## src/rtl/decoy_pkg.sv

```systemverilog
// Shared encodings for the multi-level decoy generator: FSM states, source
// modes, and the symbols-per-RNG-word helper.
package decoy_pkg;

    typedef enum logic [1:0] {
        ST_IDLE     = 2'd0,
        ST_WAIT_PPS = 2'd1,
        ST_RUN      = 2'd2
    } state_t;

    localparam logic [1:0] MODE_RNG   = 2'd0;
    localparam logic [1:0] MODE_SEQ   = 2'd1;
    localparam logic [1:0] MODE_FIXED = 2'd2;
    localparam logic [1:0] MODE_OFF   = 2'd3;

    function automatic int calc_spw(input int rng_w, input int lvl_w);
        return rng_w / lvl_w;
    endfunction

endpackage

```

## src/rtl/decoy_rng_fifo.sv

```systemverilog
// Synchronous show-ahead FIFO buffering RNG words; dout is the head word
// whenever empty is low.
module decoy_rng_fifo #(
    parameter int W  = 4,
    parameter int AW = 3
) (
    input  logic         clk,
    input  logic         flush,
    input  logic         push,
    input  logic         pop,
    input  logic [W-1:0] din,
    output logic [W-1:0] dout,
    output logic         full,
    output logic         empty
);
    localparam int DEPTH = 1 << AW;

    logic [W-1:0]  mem [DEPTH];
    logic [AW-1:0] wr_ptr;
    logic [AW-1:0] rd_ptr;
    logic [AW:0]   count;
    logic          do_push;
    logic          do_pop;

    assign full    = (count == (AW+1)'(DEPTH));
    assign empty   = (count == '0);
    assign dout    = mem[rd_ptr];
    assign do_pop  = pop && !empty;
    // A pop frees a slot in the same cycle, so a full FIFO still accepts.
    assign do_push = push && (!full || do_pop);

    always_ff @(posedge clk) begin
        if (flush) begin
            wr_ptr <= '0;
            rd_ptr <= '0;
            count  <= '0;
        end else begin
            if (do_push) wr_ptr <= wr_ptr + 1'b1;
            if (do_pop)  rd_ptr <= rd_ptr + 1'b1;
            case ({do_push, do_pop})
                2'b10:   count <= count + 1'b1;
                2'b01:   count <= count - 1'b1;
                default: count <= count;
            endcase
        end
    end

    always_ff @(posedge clk) begin
        if (do_push && !flush) mem[wr_ptr] <= din;
    end

endmodule

```

## src/rtl/decoy_level_gen.sv

```systemverilog
// Multi-level decoy symbol generator: one intensity symbol per transmit slot,
// sourced from buffered RNG words, a sequence RAM or a fixed level, PPS-aligned.
module decoy_level_gen
    import decoy_pkg::*;
#(
    parameter int RNG_W     = 4,
    parameter int LVL_W     = 2,
    parameter int FIFO_AW   = 3,
    parameter int SEQ_AW    = 6,
    parameter int PULSE_LEN = 3
) (
    input  logic              clk240,
    input  logic              decoy_rst,
    input  logic              pps_i,
    input  logic              arm,
    input  logic [1:0]        mode,
    input  logic [LVL_W-1:0]  fixed_level,
    input  logic [SEQ_AW-1:0] seq_max_addr,
    input  logic              seq_wr_en,
    input  logic [SEQ_AW-1:0] seq_wr_addr,
    input  logic [LVL_W-1:0]  seq_wr_data,
    input  logic [RNG_W-1:0]  rng_value,
    input  logic              rng_value_valid,
    input  logic              rd_en_4,
    input  logic              err_clr,
    output logic [LVL_W-1:0]  decoy_level,
    output logic              decoy_valid,
    output logic              decoy_signal,
    output logic              underrun,
    output logic              overflow,
    output logic [1:0]        state_o
);
    localparam int SPW   = calc_spw(RNG_W, LVL_W);
    localparam int SUB_W = (SPW > 1) ? $clog2(SPW) : 1;
    localparam int CNT_W = $clog2(PULSE_LEN + 1);
    localparam logic [SUB_W-1:0] SUB_LAST   = SUB_W'(SPW - 1);
    localparam logic [CNT_W-1:0] CNT_RELOAD = CNT_W'(PULSE_LEN - 1);

    state_t             st;
    logic               pps_q;
    logic [1:0]         mode_q;
    logic [SUB_W-1:0]   sub_idx;
    logic [SEQ_AW-1:0]  seq_addr;
    logic [SEQ_AW-1:0]  seq_next;
    logic [SEQ_AW-1:0]  seq_rd_addr;
    logic               seq_rd_en;
    logic [LVL_W-1:0]   seq_q;
    logic [LVL_W-1:0]   ram [1 << SEQ_AW];
    logic [CNT_W-1:0]   pulse_rem;
    logic [RNG_W-1:0]   fifo_dout;
    logic               fifo_full;
    logic               fifo_empty;
    logic               fifo_pop;
    logic               run_entry;
    logic               slot;
    logic               rng_slot;
    logic               seq_slot;
    logic [LVL_W-1:0]   rng_sym;
    logic [LVL_W-1:0]   sym;
    logic               underrun_set;
    logic               overflow_set;

    // rd_en_4 is a bare strobe with no back-pressure: every strobe seen in RUN
    // while armed is one slot and always yields decoy_valid on the next cycle.
    assign run_entry = (st == ST_WAIT_PPS) && arm && pps_i && !pps_q;
    assign slot      = (st == ST_RUN) && arm && rd_en_4;
    assign rng_slot  = slot && (mode_q == MODE_RNG);
    assign seq_slot  = slot && (mode_q == MODE_SEQ);

    assign rng_sym  = LVL_W'(fifo_dout >> (LVL_W * sub_idx));
    assign fifo_pop = rng_slot && !fifo_empty && (sub_idx == SUB_LAST);

    assign seq_next    = (seq_addr >= seq_max_addr) ? '0 : seq_addr + 1'b1;
    assign seq_rd_en   = run_entry || seq_slot;
    assign seq_rd_addr = run_entry ? '0 : seq_next;

    assign underrun_set = rng_slot && fifo_empty;
    assign overflow_set = rng_value_valid && fifo_full && !fifo_pop;
    assign state_o      = st;

    always_comb begin
        sym = '0;
        case (mode_q)
            MODE_RNG:   sym = fifo_empty ? '0 : rng_sym;
            MODE_SEQ:   sym = seq_q;
            MODE_FIXED: sym = fixed_level;
            default:    sym = '0;
        endcase
    end

    decoy_rng_fifo #(.W(RNG_W), .AW(FIFO_AW)) u_fifo (
        .clk   (clk240),
        .flush (decoy_rst),
        .push  (rng_value_valid),
        .pop   (fifo_pop),
        .din   (rng_value),
        .dout  (fifo_dout),
        .full  (fifo_full),
        .empty (fifo_empty)
    );

    // Read is only issued when the address moves, so a write to the
    // already-prefetched address stays invisible until the next re-read.
    always_ff @(posedge clk240) begin
        if (seq_wr_en) ram[seq_wr_addr] <= seq_wr_data;
        if (seq_rd_en) seq_q <= ram[seq_rd_addr];
    end

    always_ff @(posedge clk240) begin
        if (decoy_rst) begin
            st           <= ST_IDLE;
            pps_q        <= 1'b0;
            mode_q       <= MODE_RNG;
            sub_idx      <= '0;
            seq_addr     <= '0;
            pulse_rem    <= '0;
            decoy_level  <= '0;
            decoy_valid  <= 1'b0;
            decoy_signal <= 1'b0;
            underrun     <= 1'b0;
            overflow     <= 1'b0;
        end else begin
            pps_q       <= pps_i;
            decoy_valid <= slot;
            underrun    <= underrun_set || (underrun && !err_clr);
            overflow    <= overflow_set || (overflow && !err_clr);

            case (st)
                ST_WAIT_PPS: begin
                    if (!arm) begin
                        st <= ST_IDLE;
                    end else if (run_entry) begin
                        st       <= ST_RUN;
                        mode_q   <= mode;
                        sub_idx  <= '0;
                        seq_addr <= '0;
                    end
                end
                ST_RUN: begin
                    if (!arm) st <= ST_IDLE;
                end
                default: begin
                    st <= arm ? ST_WAIT_PPS : ST_IDLE;
                end
            endcase

            if (slot) decoy_level <= sym;
            if (rng_slot && !fifo_empty)
                sub_idx <= (sub_idx == SUB_LAST) ? '0 : sub_idx + 1'b1;
            if (seq_slot) seq_addr <= seq_next;

            if (slot) begin
                decoy_signal <= (sym != '0);
                pulse_rem    <= (sym != '0) ? CNT_RELOAD : '0;
            end else if ((st == ST_RUN) && arm && (pulse_rem != '0)) begin
                pulse_rem <= pulse_rem - 1'b1;
            end else begin
                decoy_signal <= 1'b0;
                pulse_rem    <= '0;
            end
        end
    end

endmodule

```

## config.mk

```make
export PLATFORM = ihp-sg13g2
export DESIGN_NAME = decoy_level_gen
export DESIGN_NICKNAME = d
export VERILOG_FILES = /design/src/rtl/decoy_pkg.sv /design/src/rtl/decoy_rng_fifo.sv /design/src/rtl/decoy_level_gen.sv
export SDC_FILE = /design/constraint.sdc
export NUM_CORES = 1
export LEC_CHECK = 0
export BUFFER_PORTS_ARGS = -buffer_cell sg13g2_buf_1
export CAP_MARGIN = 15
export CORE_AREA = 20 20 253 186
export CTS_BUF_LIST = sg13g2_buf_4 sg13g2_buf_8
export DETAILED_ROUTE_END_ITERATION = 10
export DIE_AREA = 0 0 273 206
export HOLD_SLACK_MARGIN = 0.05
export PLACE_DENSITY = 0.76
export SKIP_LAST_GASP = 1
export SYNTH_ARGS = -nofsm -noshare
export SYNTH_HDL_FRONTEND = slang
export SYNTH_SLANG_ARGS = --single-unit
export TNS_END_PERCENT = 20
```

## constraint.sdc

```tcl
create_clock -name clk240 -period 2.8 [get_ports clk240]
set_clock_uncertainty 0.1 [all_clocks]
set_input_delay 0.56 -clock clk240 [delete_from_list [all_inputs] [get_ports clk240]]
set_output_delay 0.56 -clock clk240 [all_outputs]
set_load 0.02 [all_outputs]
```

-- After elaboration in Yosys (flattened, before gate mapping)
Memories as Yosys holds them, arrays and structs flattened. A register that Yosys moved wholly into a read port is not among the register bits.
Index checks and enable logic that the tools add are counted.
- memory bits (writable): 160
- memories: 2
- bits in registers: 30
- output and inout bits: 8
- magnitude comparators: 1
- equality and inequality tests: 10
- $add $sub $neg: 7
- shift operators: 1
- reductions and logical operators: 43
- mux-type cells: 30
- memories (name ; depth ; bits a word ; read ports ; clocked after Yosys merged registers in ; write ports ; RTL line ; source):
    ram ; 64 ; 2 ; 1 ; 1 ; 1 ; decoy_level_gen.sv:48 ; logic [LVL_W-1:0] ram [1 << SEQ_AW];
    u_fifo.mem ; 8 ; 4 ; 1 ; 1 ; 1 ; decoy_rng_fifo.sv:18 ; logic [W-1:0] mem [DEPTH];
- operators with widths (cell ; number):
    $mux 6 ; 6
    $logic_and 1x1->1 ; 18
    $reduce_bool 2->1 ; 9
    $mux 2 ; 7
    $mux 1 ; 12
    $reduce_and 3->1 ; 3
    $pmux 4 s2 ; 1
    $add 3x1->3 const B ; 2
    $add 6x1->6 const B ; 1
    $eq 2x1->1 const B ; 3
    $eq 2x2->1 const B ; 3
    $ge 6x6->1 ; 1
    $logic_not 1->1 ; 6
    $mux 3 ; 2
    $pmux 2 s3 ; 1
    $add 4x1->4 const B ; 1
    $eq 4x4->1 const B ; 1
    $logic_not 4->1 ; 1
    $logic_or 1x1->1 ; 4
    $ne 2x2->1 const B ; 2
    $pmux 2 s2 ; 1
    $shr 4x2->2 ; 1
    $sub 4x1->4 const B ; 1
    $ne 3x3->1 const B ; 1
    4 further kinds ; 4

-- Depth between registers and ports, before layout
- word-level depth: 12
- depth in mapped cells: 13
- mapped depth without buffers: 9

-- Hierarchy
Synthesis repeated with hierarchy kept, for this count alone.
- cells, all modules: 1005
- area, all modules: 18683.9 um^2
- modules (own cells, without submodules) (module ; instances ; area an instance (um^2) ; cells each):
    decoy_level_gen ; 1 ; 14570.7 ; 826
    decoy_rng_fifo ; 1 ; 4113.2 ; 179

-- Worst setup path before layout
No wires, ideal clock.
- path type: input to register
- start point: input seq_max_addr[5]
- end point: register seq_q[1] (read register of ram)
- path buffers: 3
- library setup time: 124 ps
- required time: 2576 ps
- arrival: 1902 ps
- cell stages on the path: 12
- setup slack: 674 ps
- cells stage by stage: buf_2 xnor2_1 nand4_1 a21o_1 buf_4 nand2_1 buf_2 mux4_1 or2_1 o21ai_1 a221oi_1 or4_1
- word-level cells in the longest chain between the ends: 3
- RTL lines (what ; RTL line ; source):
    from (decl) ; decoy_level_gen.sv:18 ; input logic [SEQ_AW-1:0] seq_max_addr,
    $ge 6x6->1 ; decoy_level_gen.sv:73 ; assign seq_next = (seq_addr >= seq_max_addr) ? '0 : seq_addr + 1'b1;
    $mux 6 ; decoy_level_gen.sv:73 ;
    $mux 6 ; decoy_level_gen.sv:75 ; assign seq_rd_addr = run_entry ? '0 : seq_next;
    to (decl) ; decoy_level_gen.sv:47 ; logic [LVL_W-1:0] seq_q;
Every way passes these cells.
A chain may end at the register's enable or synchronous reset.

-- Worst setup path in the final report
- start point: register seq_addr[0]
- end point: register seq_q[0] (read register of ram)
- word-level cells in the longest chain between the ends: 3
- RTL lines (what ; RTL line ; source):
    from (decl) ; decoy_level_gen.sv:43 ; logic [SEQ_AW-1:0] seq_addr;
    from (signal assigned) ; decoy_level_gen.sv:150 ; if (seq_slot) seq_addr <= seq_next;
    $add 6x1->6 / $ge 6x6->1 (equally long branches) ; decoy_level_gen.sv:73 ;
    $mux 6 (*) ; decoy_level_gen.sv:73 ;
    $mux 6 (*) ; decoy_level_gen.sv:75 ;
Every way passes the cells marked *; elsewhere a longest branch is shown, timed or not.

==> out/results.ini <==
[worst_setup_path]
crit_slowest_cell=nand2_1
worst_setup_path_start_kind=register
crit_type=reg -> reg
worstPathRequired_ns=2.88
cp_max_fo=7
crit_arrival_ns=2.48
path_common_cell=buf_1
max_stage_delay_ns=0.45
cp-end-kind=register
path_cells=buf_1 > xnor2_1 > nor3_1 > nand2_1 > buf_1 > o21ai_1 > a221oi_1 > a21o_1 > or4_1 > nand4_1

[layout]
diodes=0
area_growth_pct=13.77
fin_util=0.5621
drive_gt1_frac=0.06868
nets=1252

[timing]
report.final.hold_viol_count=0
setup_tns_ns=0
tightest_slew_ns=0.6231
rsz0062_at_grt=false
relSlewSlack=0.7515
final_max_slew_viol_count=0
setup_viol=0
final.period_utilization=0.8542
drv_fanout=1
layout_min_cycle_time_ns=2.392
max_freq_ghz=0.4181

[grt]
grt_use_total=0.08454
grt_pass1_vias=7861
grt_max_degree=17
antenna_found_initial=0
overflow=0
grt_pass1_wl_um=54010

[run_status]
outcome=finished, violations left
failed_checks=fanout limit

[clock_network]
cts_num_sinks=195
cts_buffers=49
cts_resized=0
root_buffer=buf_8
cts.htree.levels=5
ctsHoldBuffers=0
cts_tree=built
cts_buffer_depth=3
postCtsSetupRepairBufs=0
clk_latency_ns=0.31
clk_pin_slew_ns=0.03

[job]
maxCapViolations=0

[route]
drc=0
via_count=7299
dr.pass1.iters=4
drt-total-wl_um=35680
vias_per_cell=5.968
wl_per_cell_um=29.18
ant_nets=0
drt-initial-drc-count=307

[die]
start_util=0.4941
core_area_mm2=0.03784
die_w_um=273
die_area_mm2=0.05624
die_h_um=206
io_pins=38
num_rows=43
nWellTaps=0

[logic_synthesis]
synthesis.area_mm2=0.01870
ys_seq_elements=195
yosysWarnings=1
synth.distinct_cells=41
synth-main-ff-cell=dfrbpq_1
synth.avg_cell_area_um2=19.78
seq_area_frac_synth=0.5110
syn_inst=945

[worst_hold_path]
hp-class=reg -> reg

[power_and_ir_drop]
p_leak_nw=1146
power.density_mw_per_mm2=324.5
ir_drop_uv=5226

[place]
post-dp-hpwl_um=27400
gp_congestion=0.5433
port_buffers=37

[sequential cells by signal (all words and copies together), names as in the netlist, 2 cells and up, named ones only]
signal / cells
pulse_rem: 2
u_fifo.count: 4
decoy_level: 2
mode_q: 2
state_o: 2
u_fifo.wr_ptr: 3
u_fifo.mem: 32
seq_q: 2
seq_addr: 6
u_fifo.rd_ptr: 3
ram: 128
[cell usage in the layout, fill, tap and decap left out, types with 12 or more instances in the layout]
cell / netlist / final
a221oi_1: 13 / 13
a21oi_1: 33 / 33
nor2b_1: 15 / 15
o21ai_1: 25 / 25
buf_8: 5 / 49
xnor2_1: 12 / 12
dfrbpq_1: 195 / 195
nand3_1: 27 / 27
nor3_1: 24 / 24
mux2_1: 176 / 176
mux4_1: 16 / 16
tiehi: 1 / 195
buf_1: 44 / 108
a22oi_1: 13 / 13
inv_1: 18 / 21
nand2_1: 48 / 48
nand2b_1: 27 / 27
nor2_1: 112 / 112
[logic make-up (layout without fill, tap and decap cells)]
group           Yosys count  after routing  share of synthesized area
compound gates           96             96                    0.05413
buf+inv                  98            182                    0.04930
simple gates            343            343                     0.1663
flops                   195            195                     0.5110
xor+xnor                 20             20                    0.01553
other cells               1            195                  0.0003882
mux                     192            192                     0.2034
[final timing paths]
check | start | end | slack (ns) | cells past startpoint
setup / recovery | seq_addr[0] | seq_q[0] | 0.41 | 10
hold / removal | decoy_level[0] | decoy_level[0] | 0.20 | 2
hold reg to reg | decoy_level[0] | decoy_level[0] | 0.20 | 2
setup reg to reg | seq_addr[0] | seq_q[0] | 0.41 | 10
[stage by stage]
stage / cell area (um2) / worst slack [ns] / cells / hold slack [ns] / power [mW]
after floorplan: 20100 / 0.6737 / 1139 / 0.1798 / 4.695
after global placement: 20100 / 0.1601 / 1171 / 0.1907 / 4.839
after detailed placement: 20100 / 0.1873 / 1171 / 0.1981 / 4.854
after CTS: 21270 / 0.4728 / 1223 / 0.2057 / 6.916
after global routing: 21270 / 0.2632 / 1223 / 0.2240 / 7.105
final: 21270 / 0.4083 / 1223 / 0.2024 / 6.903
[metal layers]
metal | vias up | routed length (um) | share of wire | global-route usage
Metal1 | 3848 | - | - | -
Metal2 | 3256 | 16580 | 0.46 | 0.1752
Metal3 | 178 | 17910 | 0.50 | 0.1596
Metal4 | 17 | 883 | 0.025 | 0.001617
Metal5 | - | 310 | 0.0087 | 0.002285
[report_power, final]
group	internal, mW	total [mW]	switching (mW)
combinational	0.269	0.489	0.220
clock	1.29	2.07	0.786
sequential	4.21	4.34	0.133
[Yosys cell counts (15+ instances only)]
library cell  instances  share of area
nand3_1              27          0.013
nor2_1              112          0.043
o21ai_1              25          0.012
nand2b_1             27          0.013
nand2_1              48          0.019
nor2b_1              15         0.0073
mux4_1               16          0.033
buf_1                44          0.017
nor3_1               24          0.012
a21oi_1              33          0.016
inv_1                18         0.0052
buf_2                16         0.0078
dfrbpq_1            195           0.51
mux2_1              176           0.17
[final cells by class]
class	count	area [um2]
fillers	2004	16570
inverters	19	105.2
flip-flops and latches	195	9553
clock inverters	3	16.33
repair buffers	111	811.0
tie cells	195	1415
clock buffers	49	1156
multi-input cells	651	8214
[worst max-delay path: cells and delay by family (launching register included)]
family	cells	cell delay, ns
AND/OR/NAND/NOR	4	1.00
XOR/XNOR	1	0.14
AO/OA/AOI/OAI	3	0.34
buffers and inverters	2	0.44
flip-flops	1	0.25
Note: power is estimated with default switching activity, not from simulation.
